--- src/rtl/prbs31_bert_ctrl.sv ---
// PRBS31 (x^31 + x^28 + 1) bit-error-rate test controller: sequences an external
// generator and checks the returned serial stream with lock, loss-of-lock resync and error counting.
module prbs31_bert_ctrl #(
  parameter int LEN_W   = 16,
  parameter int ERR_W   = 16,
  parameter int WIN     = 64,
  parameter int LOL_THR = 8
) (
  input  logic             clk,
  input  logic             rst_n,
  input  logic             start,
  input  logic             abort,
  input  logic [LEN_W-1:0] test_len,
  input  logic             rx_bit,
  input  logic             rx_valid,
  output logic             gen_load,
  output logic             gen_en,
  output logic             busy,
  output logic             locked,
  output logic             done,
  output logic             pass,
  output logic [ERR_W-1:0] err_cnt,
  output logic [7:0]       resync_cnt,
  output logic [LEN_W-1:0] bit_cnt
);
  localparam int WB = (WIN > 1) ? $clog2(WIN) : 1;
  localparam int WE = $clog2(LOL_THR + 1);

  typedef enum logic [2:0] {IDLE, SEED, SYNC, CHECK, DONE} state_t;

  state_t           state, state_nxt;
  logic [30:0]      chk;
  logic [4:0]       fill;
  logic [LEN_W-1:0] len_q;
  logic [WB-1:0]    win_bits;
  logic [WE-1:0]    win_err;

  logic             exp_bit, mism, fill_full, last_bit, lol;
  logic [30:0]      chk_sync;
  logic [LEN_W-1:0] bit_nxt;
  logic [WE-1:0]    win_err_nxt;

  assign exp_bit     = chk[27] ^ chk[30];
  assign mism        = rx_bit ^ exp_bit;
  assign chk_sync    = {chk[29:0], rx_bit};
  assign fill_full   = (fill == 5'd30);
  assign bit_nxt     = bit_cnt + 1'b1;
  assign last_bit    = (bit_nxt == len_q);
  assign win_err_nxt = win_err + WE'(mism);
  assign lol         = (win_err_nxt == WE'(LOL_THR));

  assign gen_load = (state == SEED);
  assign gen_en   = (state == SYNC) || (state == CHECK);
  assign busy     = (state != IDLE);
  assign locked   = (state == CHECK);
  assign done     = (state == DONE) && !abort;

  always_comb begin
    state_nxt = state;
    case (state)
      IDLE:  if (start) state_nxt = SEED;
      SEED:  state_nxt = SYNC;
      // an all-zero window is the LFSR lock-up state and never qualifies as lock
      SYNC:  if (rx_valid && fill_full && (chk_sync != 31'd0))
               state_nxt = (len_q == '0) ? DONE : CHECK;
      CHECK: if (rx_valid) begin
               if (last_bit) state_nxt = DONE;
               else if (lol) state_nxt = SYNC;
             end
      DONE:  state_nxt = IDLE;
      default: state_nxt = IDLE;
    endcase
    if (abort && state != IDLE) state_nxt = IDLE;
  end

  always_ff @(posedge clk) begin
    if (rst_n) begin
      state      <= IDLE;
      chk        <= '0;
      fill       <= '0;
      len_q      <= '0;
      win_bits   <= '0;
      win_err    <= '0;
      err_cnt    <= '0;
      resync_cnt <= '0;
      bit_cnt    <= '0;
      pass       <= 1'b0;
    end else begin
      state <= state_nxt;
      case (state)
        IDLE: if (start) begin
          len_q      <= test_len;
          err_cnt    <= '0;
          resync_cnt <= '0;
          bit_cnt    <= '0;
          pass       <= 1'b0;
          fill       <= '0;
        end
        SYNC: begin
          win_bits <= '0;
          win_err  <= '0;
          if (!abort && rx_valid) begin
            chk  <= chk_sync;
            fill <= fill_full ? 5'd0 : fill + 5'd1;
          end
        end
        CHECK: if (!abort && rx_valid) begin
          // reference advances on the predicted bit so one flipped bit costs one error
          chk     <= {chk[29:0], exp_bit};
          bit_cnt <= bit_nxt;
          if (mism && err_cnt != '1) err_cnt <= err_cnt + 1'b1;
          if (win_bits == WB'(WIN - 1)) begin
            win_bits <= '0;
            win_err  <= '0;
          end else begin
            win_bits <= win_bits + 1'b1;
            win_err  <= win_err_nxt;
          end
          if (lol && !last_bit) begin
            fill <= '0;
            if (resync_cnt != 8'hFF) resync_cnt <= resync_cnt + 8'd1;
          end
        end
        DONE: pass <= !abort && (err_cnt == '0) && (resync_cnt == 8'd0);
        default: ;
      endcase
      if (abort && state != IDLE) pass <= 1'b0;
    end
  end
endmodule

--- config.mk ---
export PLATFORM = asap7
export DESIGN_NAME = prbs31_bert_ctrl
export DESIGN_NICKNAME = d
export VERILOG_FILES = /design/src/rtl/prbs31_bert_ctrl.sv
export SDC_FILE = /design/constraint.sdc
export NUM_CORES = 1
export LEC_CHECK = 0
export ABC_AREA = 1
export BUFFER_PORTS_ARGS = -buffer_cell BUFx4_ASAP7_75t_R
export CAP_MARGIN = 20
export CORE_AREA = 1.5 1.5 22.8 12.4
export CORNER = WC
export CTS_BUF_LIST = BUFx8_ASAP7_75t_R BUFx16f_ASAP7_75t_R
export DETAILED_ROUTE_END_ITERATION = 6
export DIE_AREA = 0 0 24.3 13.9
export GPL_TIMING_DRIVEN = 1
export PLACE_DENSITY = 0.74
export RECOVER_POWER = 50
export REMOVE_ABC_BUFFERS = 1
export SYNTH_ARGS = -nofsm -noshare
export SYNTH_HDL_FRONTEND = slang
export SYNTH_SLANG_ARGS = --single-unit
--- constraint.sdc ---
# times in ps, capacitances in fF
create_clock -name clk -period 590 [get_ports clk]
set_clock_uncertainty 10 [all_clocks]
set_input_delay 59 -clock clk [delete_from_list [all_inputs] [get_ports clk]]
set_output_delay 59 -clock clk [all_outputs]
set_load 1 [all_outputs]
Word level (Yosys, flattened, before mapping) --
Cells that the tools add are included.
Storage, ports and cells: bits in registers 106, input port bits 22
Cells by class: $add $sub $neg 6, equal/unequal tests 19, muxes and demuxes 35, bitwise gates (word level) 2, reduce and logical (&&, ||, !) cells 32
Operator list (number):
- 16-bit 2-to-1 mux | 4
- 16-bit one-hot mux with 2 select lines | 2
- 31-bit 2-to-1 mux | 2
- 31-bit one-hot mux with 2 select lines | 1
- 16-bit by 1-bit adder with 16-bit output (second input constant) | 2
- 16-bit logical NOT | 2
- 8-bit 2-to-1 mux | 4
- 31-bit nonzero test | 1
- 5-bit 2-to-1 mux | 5
- 3-bit 2-to-1 mux | 6
- 16-bit == test | 1
- 16-bit inequality test (second input constant) | 1
- 8-bit one-hot mux with 2 select lines | 1
- 5-bit one-hot mux with 3 select lines | 1
- 6-bit 2-to-1 mux | 2
- 2-bit by 1-bit inequality test with 1-bit output (second input constant) | 6
- 3-bit one-hot mux with 4 select lines | 1
- 6-bit one-hot mux with 2 select lines | 1
- 5-bit AND reduction | 2
- 1-bit logical AND | 9
- 8-bit by 1-bit adder with 8-bit output (second input constant) | 1
- 8-bit logical NOT | 1
- 4-bit 2-to-1 mux | 2
- 8-bit inequality test (second input constant) | 1
- other kinds (24) | 35

Depth between registers and ports, before layout --
Gate-level depths: netlist of the first run.
word-level depth 8, gate-level depth with buffers 16, depth with buffers taken out 14

Least setup slack after synthesis of the first run --
Ideal clock, no wire load.
path kind reg-to-reg, start reg bit_cnt[0], end reg resync_cnt[0], data arrival time 559.6 ps, path slack -9.4 ps, stages on the path, launching flop included 16, buffers on the path 2, clock period less this slack 599.4 ps, cell sequence DFFHQNx1 -> BUFx12f -> NOR2x2 -> NAND2x2 -> NOR2x2 -> NAND2x2 -> OAI21x1 -> INVx1 -> OAI21x1 -> NAND2x1 -> NAND3x1 -> NOR2x2 -> AOI21x1 -> BUFx6f -> NAND3x1 -> AOI21x1
Between the ends: word-level cells in the longest chain between the ends 6
Ends and longest elaborated chain:
- start: declaration | line 24 | output logic [LEN_W-1:0] bit_cnt
- start signal: assignment | line 110 | bit_cnt <= bit_nxt;
- 16-bit by 1-bit adder with 16-bit output | line 47 | assign bit_nxt = bit_cnt + 1'b1;
- 16-bit == test | line 48 | assign last_bit = (bit_nxt == len_q);
- 1-bit logical NOT | line 119 | if (lol && !last_bit) begin
- 1-bit logical AND | line 119
- 2-bit by 1-bit inequality test with 1-bit output (no source line)
- 5-bit AND reduction (no source line)
- end signal: assignment | line 121 | if (resync_cnt != 8'hFF) resync_cnt <= resync_cnt + 8'd1;
- end: declaration | line 23 | output logic [7:0] resync_cnt,
No other way between the ends. A chain may end at the register's enable or synchronous reset.

Worst setup path in the final report of the first run --
start reg bit_cnt[0], end reg fill[1]
Between the ends: word-level cells in the longest chain between the ends 6
Ends and longest elaborated chain:
- 16-bit by 1-bit adder with 16-bit output | line 47
- 16-bit == test | line 48
- 1-bit logical NOT | line 119
- 1-bit logical AND | line 119
- 2-bit by 1-bit inequality test with 1-bit output (no source line)
- 5-bit AND reduction (no source line)
- end signal: assignment | line 104 | fill <= fill_full ? 5'd0 : fill + 5'd1;
- end: declaration | line 33 | logic [4:0] fill;
No other way between the ends.

==> impl_metrics.ini, run 1 <==
[sta]
fin_ws_ps = -0.409
fin_crit_sh_pct = 100
period_needed_ps = 590
finalSetupTns_ps = -0.621
holdWs_ps = 10.1
fmax_mhz = 1690
rsz0062_at_grt = yes
worst_pin_slew_ps = 222
max_slew_margin_pct = 30.8
slew_violations = 0
hold_viol_final = 0
setup_viol_count_final = 2

[final_layout]
stdcell_count = 987
n_antenna_cell = 0
area_growth_pct = 15.6
fill_cells = 1104
final_common_cell = INVx1
final_cell_mix = 117 x INVx1, 106 x DFFHQNx1, 85 x AOI21x1
multi_input_area_sq_um = 58.9
nets = 926
ff_latch_area_sq_um = 30.9
drive_above_1_share_pct = 29.3

[critical_path]
worstReg2RegStart = bit_cnt[0]
crit_path_start = bit_cnt[0]
cp_max_fo = 7
path_class = flop to flop
crit_arrival_ps = 636
crit_required_ps = 636
end_kind = flop
critPathLaunchType = flop

[place]
preCtsSetupSlack_ps = -1.45
gp_congestion = 0.561
placed_cells = 949
io_buffers = 67
dpl.hpwl_mm = 1.53

[floorplanning]
start_util_pct = 43.7
fp.coreArea_sq_um = 224
core.rowCount = 39
pin_count = 68
die_area_sq_um = 338
fp.dieW_um = 24.3
dieHeight_um = 13.9

[routing]
remaining_drc_errors = 0
drt_wl_total_mm = 2.01
drt_first_iter_violations = 154
wl_per_cell_um = 2.04
wl_m2_um = 791
dr.pass1.iters = 4
viasPerCell = 7.26
routed-wl-m3_um = 968
routed-via-count = 7166
ant_nets = 0
m4_length_um = 199

[grt]
gr-total-overflow = 0
grt_use_m4_pct = 2.29
grt_use_m2_pct = 16.7
m3_usage_pct = 14.1
grt_pass1_wl_mm = 3.18
busiest_layer = M2
grt_max_degree = 38
grt_usage_pct = 7.14
grt_pass1_vias = 6578

[yosys]
synth_top_area_cell = DFFHQNx1
synth_top_cell_area_share_pct = 31.5
synthXorXnorAreaFrac_pct = 2.47
ys_warn_count = 1
syn_area_per_cell_sq_um = 0.122
synthTopCellsByArea = DFFHQNx1 32%, AOI21x1 10%, OAI21x1 7.1%
synthSimpleGateAreaFrac_pct = 27.7
synth_seq_area_share_pct = 31.5
synth_compound_area_share_pct = 28.9
synth_cell_type_count = 34
synth_comb_area_leader = compound AO/OA/AOI/OAI gates
synthCells = 806
syn_area_sq_um = 98.0
synthAdderAreaFrac_pct = 0
ys_ff_latch = 106

[worst_hold_path]
worstHoldStart = test_len[7]
worstHoldPathType = input port to flop

[clocking]
clock-sinks = 106
clockBufferDepth = 2
cts_made_buffers = 9
clkTransAtPathRegs_ps = 32
clk_latency_ps = 83
root_buffer = BUFx8
htreeDepth = 3
cts_tree = done
cts-hold-fix-buffers = 0

[status]
violations = setup timing
status = complete, but fails checks

[power_and_ir_drop]
power_uw = 598
power_density_nw_per_um2 = 5280
leakagePower_uw = 1.51
ir_worst_vdd_mv = 2.54

[run]
maxCapViolCount = 0
critical path, cell delays in order, from the launching register on:
cell and delay [ps]:
DFFHQNx1 104, NOR2x2 31, NAND2x2 44, BUFx6f 39, NOR2x2 25, NAND2x1 31, NAND3x1 22, NAND2x1 24
BUFx3 32, OAI21x1 19, NOR3x1 29, NAND2x1 23, OAI21x1 37, BUFx6f 48, OAI21x1 20, AOI21x1 20
cell families (layout without fill, tap and decap cells):
kind of cell,after synthesis,count (layout)
flip-flops,106,106
AO/OA/AOI/OAI,259,259
AND/OR/NAND/NOR,260,260
buffers and inverters,166,269
XOR/XNOR,15,15
cell type report:
type | count | area share [%]
multi-input cells | 534 | 52.0
flip-flops and latches | 106 | 27.3
repair buffers | 130 | 10.8
inverters | 123 | 4.84
well taps | 78 | 2.01
clock inverters | 7 | 1.65
clock buffers | 9 | 1.39
where the power goes:
part | total (uW) | leakage [uW] | internal, uW | switching (uW)
clock network | 119 | 0.0467 | 49.4 | 69.0
registers | 229 | 0.275 | 204 | 24.7
logic | 250 | 1.19 | 105 | 144
total | 598 | 1.51 | 359 | 237
metrics by stage:
stage / util, % / cell area (sq um)
floorplan: - / 94.2
global route: 50.6 / 113
detailed placement: 47.6 / 107
global placement: 47.6 / 107
finish: 50.6 / 113
CTS: 49.2 / 110
path summary, 6_finish.rpt:
path / slack, ps / end / depth (start not counted)
max: -0.4 / fill[1] / 15
max reg2reg: -0.4 / fill[1] / 15
min: 10 / len_q[7] / 3
min reg2reg: 71 / chk[11] / 1
cell usage after synthesis:
cell type,instances
NOR3x2,1
BUFx2,33
NOR2x2,5
OA21x2,36
NOR2x1,59
AO32x1,18
XOR2x2,14
AND2x2,36
XOR2x1,1
AO21x1,52
DFFHQNx1,106
NAND3x2,1
BUFx3,1
NOR3x1,12
OAI22x1,1
NAND2x1,58
AND5x1,8
OAI21x1,60
AND3x1,30
INVx2,3
BUFx5,1
INVx3,1
BUFx12f,1
AOI211x1,1
OA211x2,5
NAND3x1,30
BUFx6f,3
AOI21x1,85
BUFx4f,4
NAND2x2,4
AOI22x1,1
AND4x1,12
INVx1,119
OR3x1,4
repair_timing:
action,4_1_cts,5_1_grt
setup endpoints to repair,14,28
setup buffers,2,18
resized for setup,0,23
pin swaps,1,9
gates cloned,0,2
state kept, by name (all words and copies together), names as in the netlist:
signal      cells
bit_cnt        16
chk            31
err_cnt        16
fill            5
len_q          16
pass            1
resync_cnt      8
state           3
win_bits        6
win_err         4
routing by layer:
layer	share of wire, %	vias to the layer above
M7	0	-
M6	0	0
M5	2.5	0
M4	9.9	54
M3	48	386
M2	39	3853
M1	-	2873
(Power assumes the default switching activity.)
==> run 2, diff against run 1 <==
--- a/config.mk
+++ b/config.mk
@@ -5,16 +5,16 @@
 export SDC_FILE = /design/constraint.sdc
 export NUM_CORES = 1
 export LEC_CHECK = 0
-export ABC_AREA = 1
+export ABC_AREA = 0
 export BUFFER_PORTS_ARGS = -buffer_cell BUFx4_ASAP7_75t_R
 export CAP_MARGIN = 20
-export CORE_AREA = 1.5 1.5 22.8 12.4
+export CORE_AREA = 1.5 1.5 20 11
 export CORNER = WC
 export CTS_BUF_LIST = BUFx8_ASAP7_75t_R BUFx16f_ASAP7_75t_R
 export DETAILED_ROUTE_END_ITERATION = 6
-export DIE_AREA = 0 0 24.3 13.9
+export DIE_AREA = 0 0 21.5 12.5
 export GPL_TIMING_DRIVEN = 1
-export PLACE_DENSITY = 0.74
+export PLACE_DENSITY = 0.87
 export RECOVER_POWER = 50
 export REMOVE_ABC_BUFFERS = 1
 export SYNTH_ARGS = -nofsm -noshare
==> run 2 against run 1 <==
Net effect:
- the run ends with slew limit, setup timing unresolved
- sequential share of layout area is 3.3 points higher
- utilization grew 9.0 points
- via count shrank 5.0%
- die area decreased by 20%
- sequential cell count unchanged
- maximum frequency shrank 2.6%
- clock power about the same
- first-iteration DRC count increased by 51%
- sequential power shrank 7%
- register-to-register slack worse by 16 ps
- synthesized area decreased by 7.0%
- global-route usage increased by 1.1 points
==> impl_metrics.ini, run 2 <==
[floorplanning]
fp.dieW_um = 21.5
dieHeight_um = 12.5
start_util_pct = 53.8
die_area_sq_um = 269
core.rowCount = 34
pin_count = 68
fp.coreArea_sq_um = 170

[place]
dpl.hpwl_mm = 1.34
gp_congestion = 0.581
io_buffers = 67
placed_cells = 873
preCtsSetupSlack_ps = -39.0

[critical_path]
path_class = flop to flop
end_kind = flop
ff2ff_setup_slack_ps = -16
critPathLaunchType = flop
cp_max_fo = 8
crit_required_ps = 638
crit_arrival_ps = 654

[routing]
m4_length_um = 176
top_layer_used = M5
drt_first_iter_violations = 232
ant_nets = 0
drt_wl_total_mm = 1.83
routed-via-count = 6805
dr.pass1.iters = 4
routed-wl-m3_um = 903
wl_per_cell_um = 2.04
remaining_drc_errors = 0
viasPerCell = 7.59
wl_m2_um = 690

[clocking]
cts-hold-fix-buffers = 0
root_buffer = BUFx8
clk_latency_ps = 82
cts_made_buffers = 9
clkTransAtPathRegs_ps = 33
clockBufferDepth = 2
cts_tree = done
htreeDepth = 3
clock-sinks = 106

[power_and_ir_drop]
power_density_nw_per_um2 = 5200
p_sw_share_pct = 32.9
switching_power_uw = 173
p_seq_share_pct = 40.8
ir_worst_vdd_mv = 1.63
clkPwrFrac_pct = 23.0
p_int_uw = 351
combPwrFrac_pct = 36.2
power_uw = 525
leakagePower_uw = 1.43

[status]
status = complete, but fails checks
violations = slew limit, setup timing

[yosys]
ys_ff_latch = 106
synth_cell_type_count = 39
ys_warn_count = 1
synth_ff_type = DFFHQNx1
synthTopCellsByArea = DFFHQNx1 34%, BUFx2 7.4%, OA211x2 7.2%
syn_area_per_cell_sq_um = 0.118
synth_seq_area_share_pct = 33.9
syn_area_sq_um = 91.1
asyncSetResetFlopFracSynth_pct = 0
synth_top_cell_area_share_pct = 33.9
synth.most_common_cell = INVx1
synth_top_area_cell = DFFHQNx1
synth_common_cells = 110 x INVx1, 106 x DFFHQNx1, 93 x BUFx2
synthCells = 775

[grt]
gr-total-overflow = 0
grt_pass1_vias = 6128
grt_pass1_wl_mm = 2.92
grt_usage_pct = 8.27
grt_max_degree = 61

[final_layout]
final_cell_mix = 109 x INVx1, 106 x DFFHQNx1, 72 x NAND2x1
regMostFlops = chk
ff_latch_area_sq_um = 30.9
fill_cells = 798
final_common_cell = INVx1
utilization_pct = 59.6
largest_reg_flops = 31
multi_input_area_sq_um = 48.2
area_growth_pct = 10.8
stdcell_count = 897
nets = 846
n_antenna_cell = 0
drive_above_1_share_pct = 37.3

[sta]
rsz0062_at_grt = yes
setup_viol_count_final = 14
period_needed_ps = 606
fmax_mhz = 1650
max_slew_margin_pct = -15.9
fin_ws_ps = -16.0
finalSetupTns_ps = -123
slew_violations = 61
hold_viol_final = 0
fin_crit_sh_pct = 103
worst_pin_slew_ps = 371

[worst_hold_path]
worstHoldPathType = input port to flop

[run]
maxCapViolCount = 0
## run 2: cells by family (layout without fill, tap and decap cells)
| logic type | count (synthesis) | in the layout | share of synthesized area, % |
|---|---|---|---|
| compound gates | 182 | 182 | 22.1 |
| xor+xnor | 20 | 20 | 3.55 |
| buf+inv | 209 | 262 | 13.7 |
| flops | 106 | 106 | 33.9 |
| simple gates | 258 | 259 | 26.8 |
## run 2: critical path, stage by stage, from the launching register on
cell and delay, ps:
DFFHQNx1 84, OR4x1 87, OR3x1 71, OR3x1 61
XNOR2x1 41, AND5x2 46, AND5x2 55, BUFx6f 38
OR4x2 67, AOI21x1 19
## run 2: timing repair
item | in CTS | in global routing
setup buffers | 4 | 3
hold endpoints to repair | 0 | 0
resized for setup | 6 | 0
endpoints found under the setup margin | 14 | 17
pin swaps | 22 | 7
cloned | 1 | 0
## run 2: cell type report
cell class                      instances  share of cell area, %
Tap cell                               68                   1.96
Inverter                              110                   4.78
Timing Repair Buffer                  136                   11.9
Clock buffer                           10                   1.88
Sequential cell                       106                   30.6
Clock inverter                          6                   1.08
Multi-Input combinational cell        461                   47.8
## run 2: power groups by stage
stage / registers (uW) / logic (uW) / clock network [uW]
5_1_grt: 216 / 199 / 126
6_report: 214 / 190 / 121
2_1_floorplan: 219 / 151 / 0
4_1_cts: 215 / 187 / 121
3_3_place_gp: 221 / 180 / 0
3_5_place_dp: 221 / 183 / 0
## run 2: path summary, 6_finish.rpt
| check | endpoint | startpoint | depth (start not counted) |
|---|---|---|---|
| setup / recovery | resync_cnt[7] | bit_cnt[0] | 9 |
| hold reg to reg | win_bits[4] | win_bits[4] | 2 |
| hold / removal | len_q[8] | test_len[8] | 2 |
| setup reg to reg | resync_cnt[7] | bit_cnt[0] | 9 |
## run 2: through the flow
stage / hold WS [ps] / area, sq um
2_1_floorplan: 40.3 / 83.5
3_3_place_gp: 93.3 / 97.0
3_5_place_dp: 96.8 / 97.0
4_1_cts: 23.3 / 101
5_1_grt: 21.5 / 101
6_report: 24.4 / 101
## run 2: per-layer routing
layer / track usage, % / vias to the layer above
M5: 2.08 / 0
M4: 2.22 / 70
M7: 0 / -
M6: 0 / 0
M3: 16.4 / 411
M1: - / 2694
M2: 19.4 / 3630
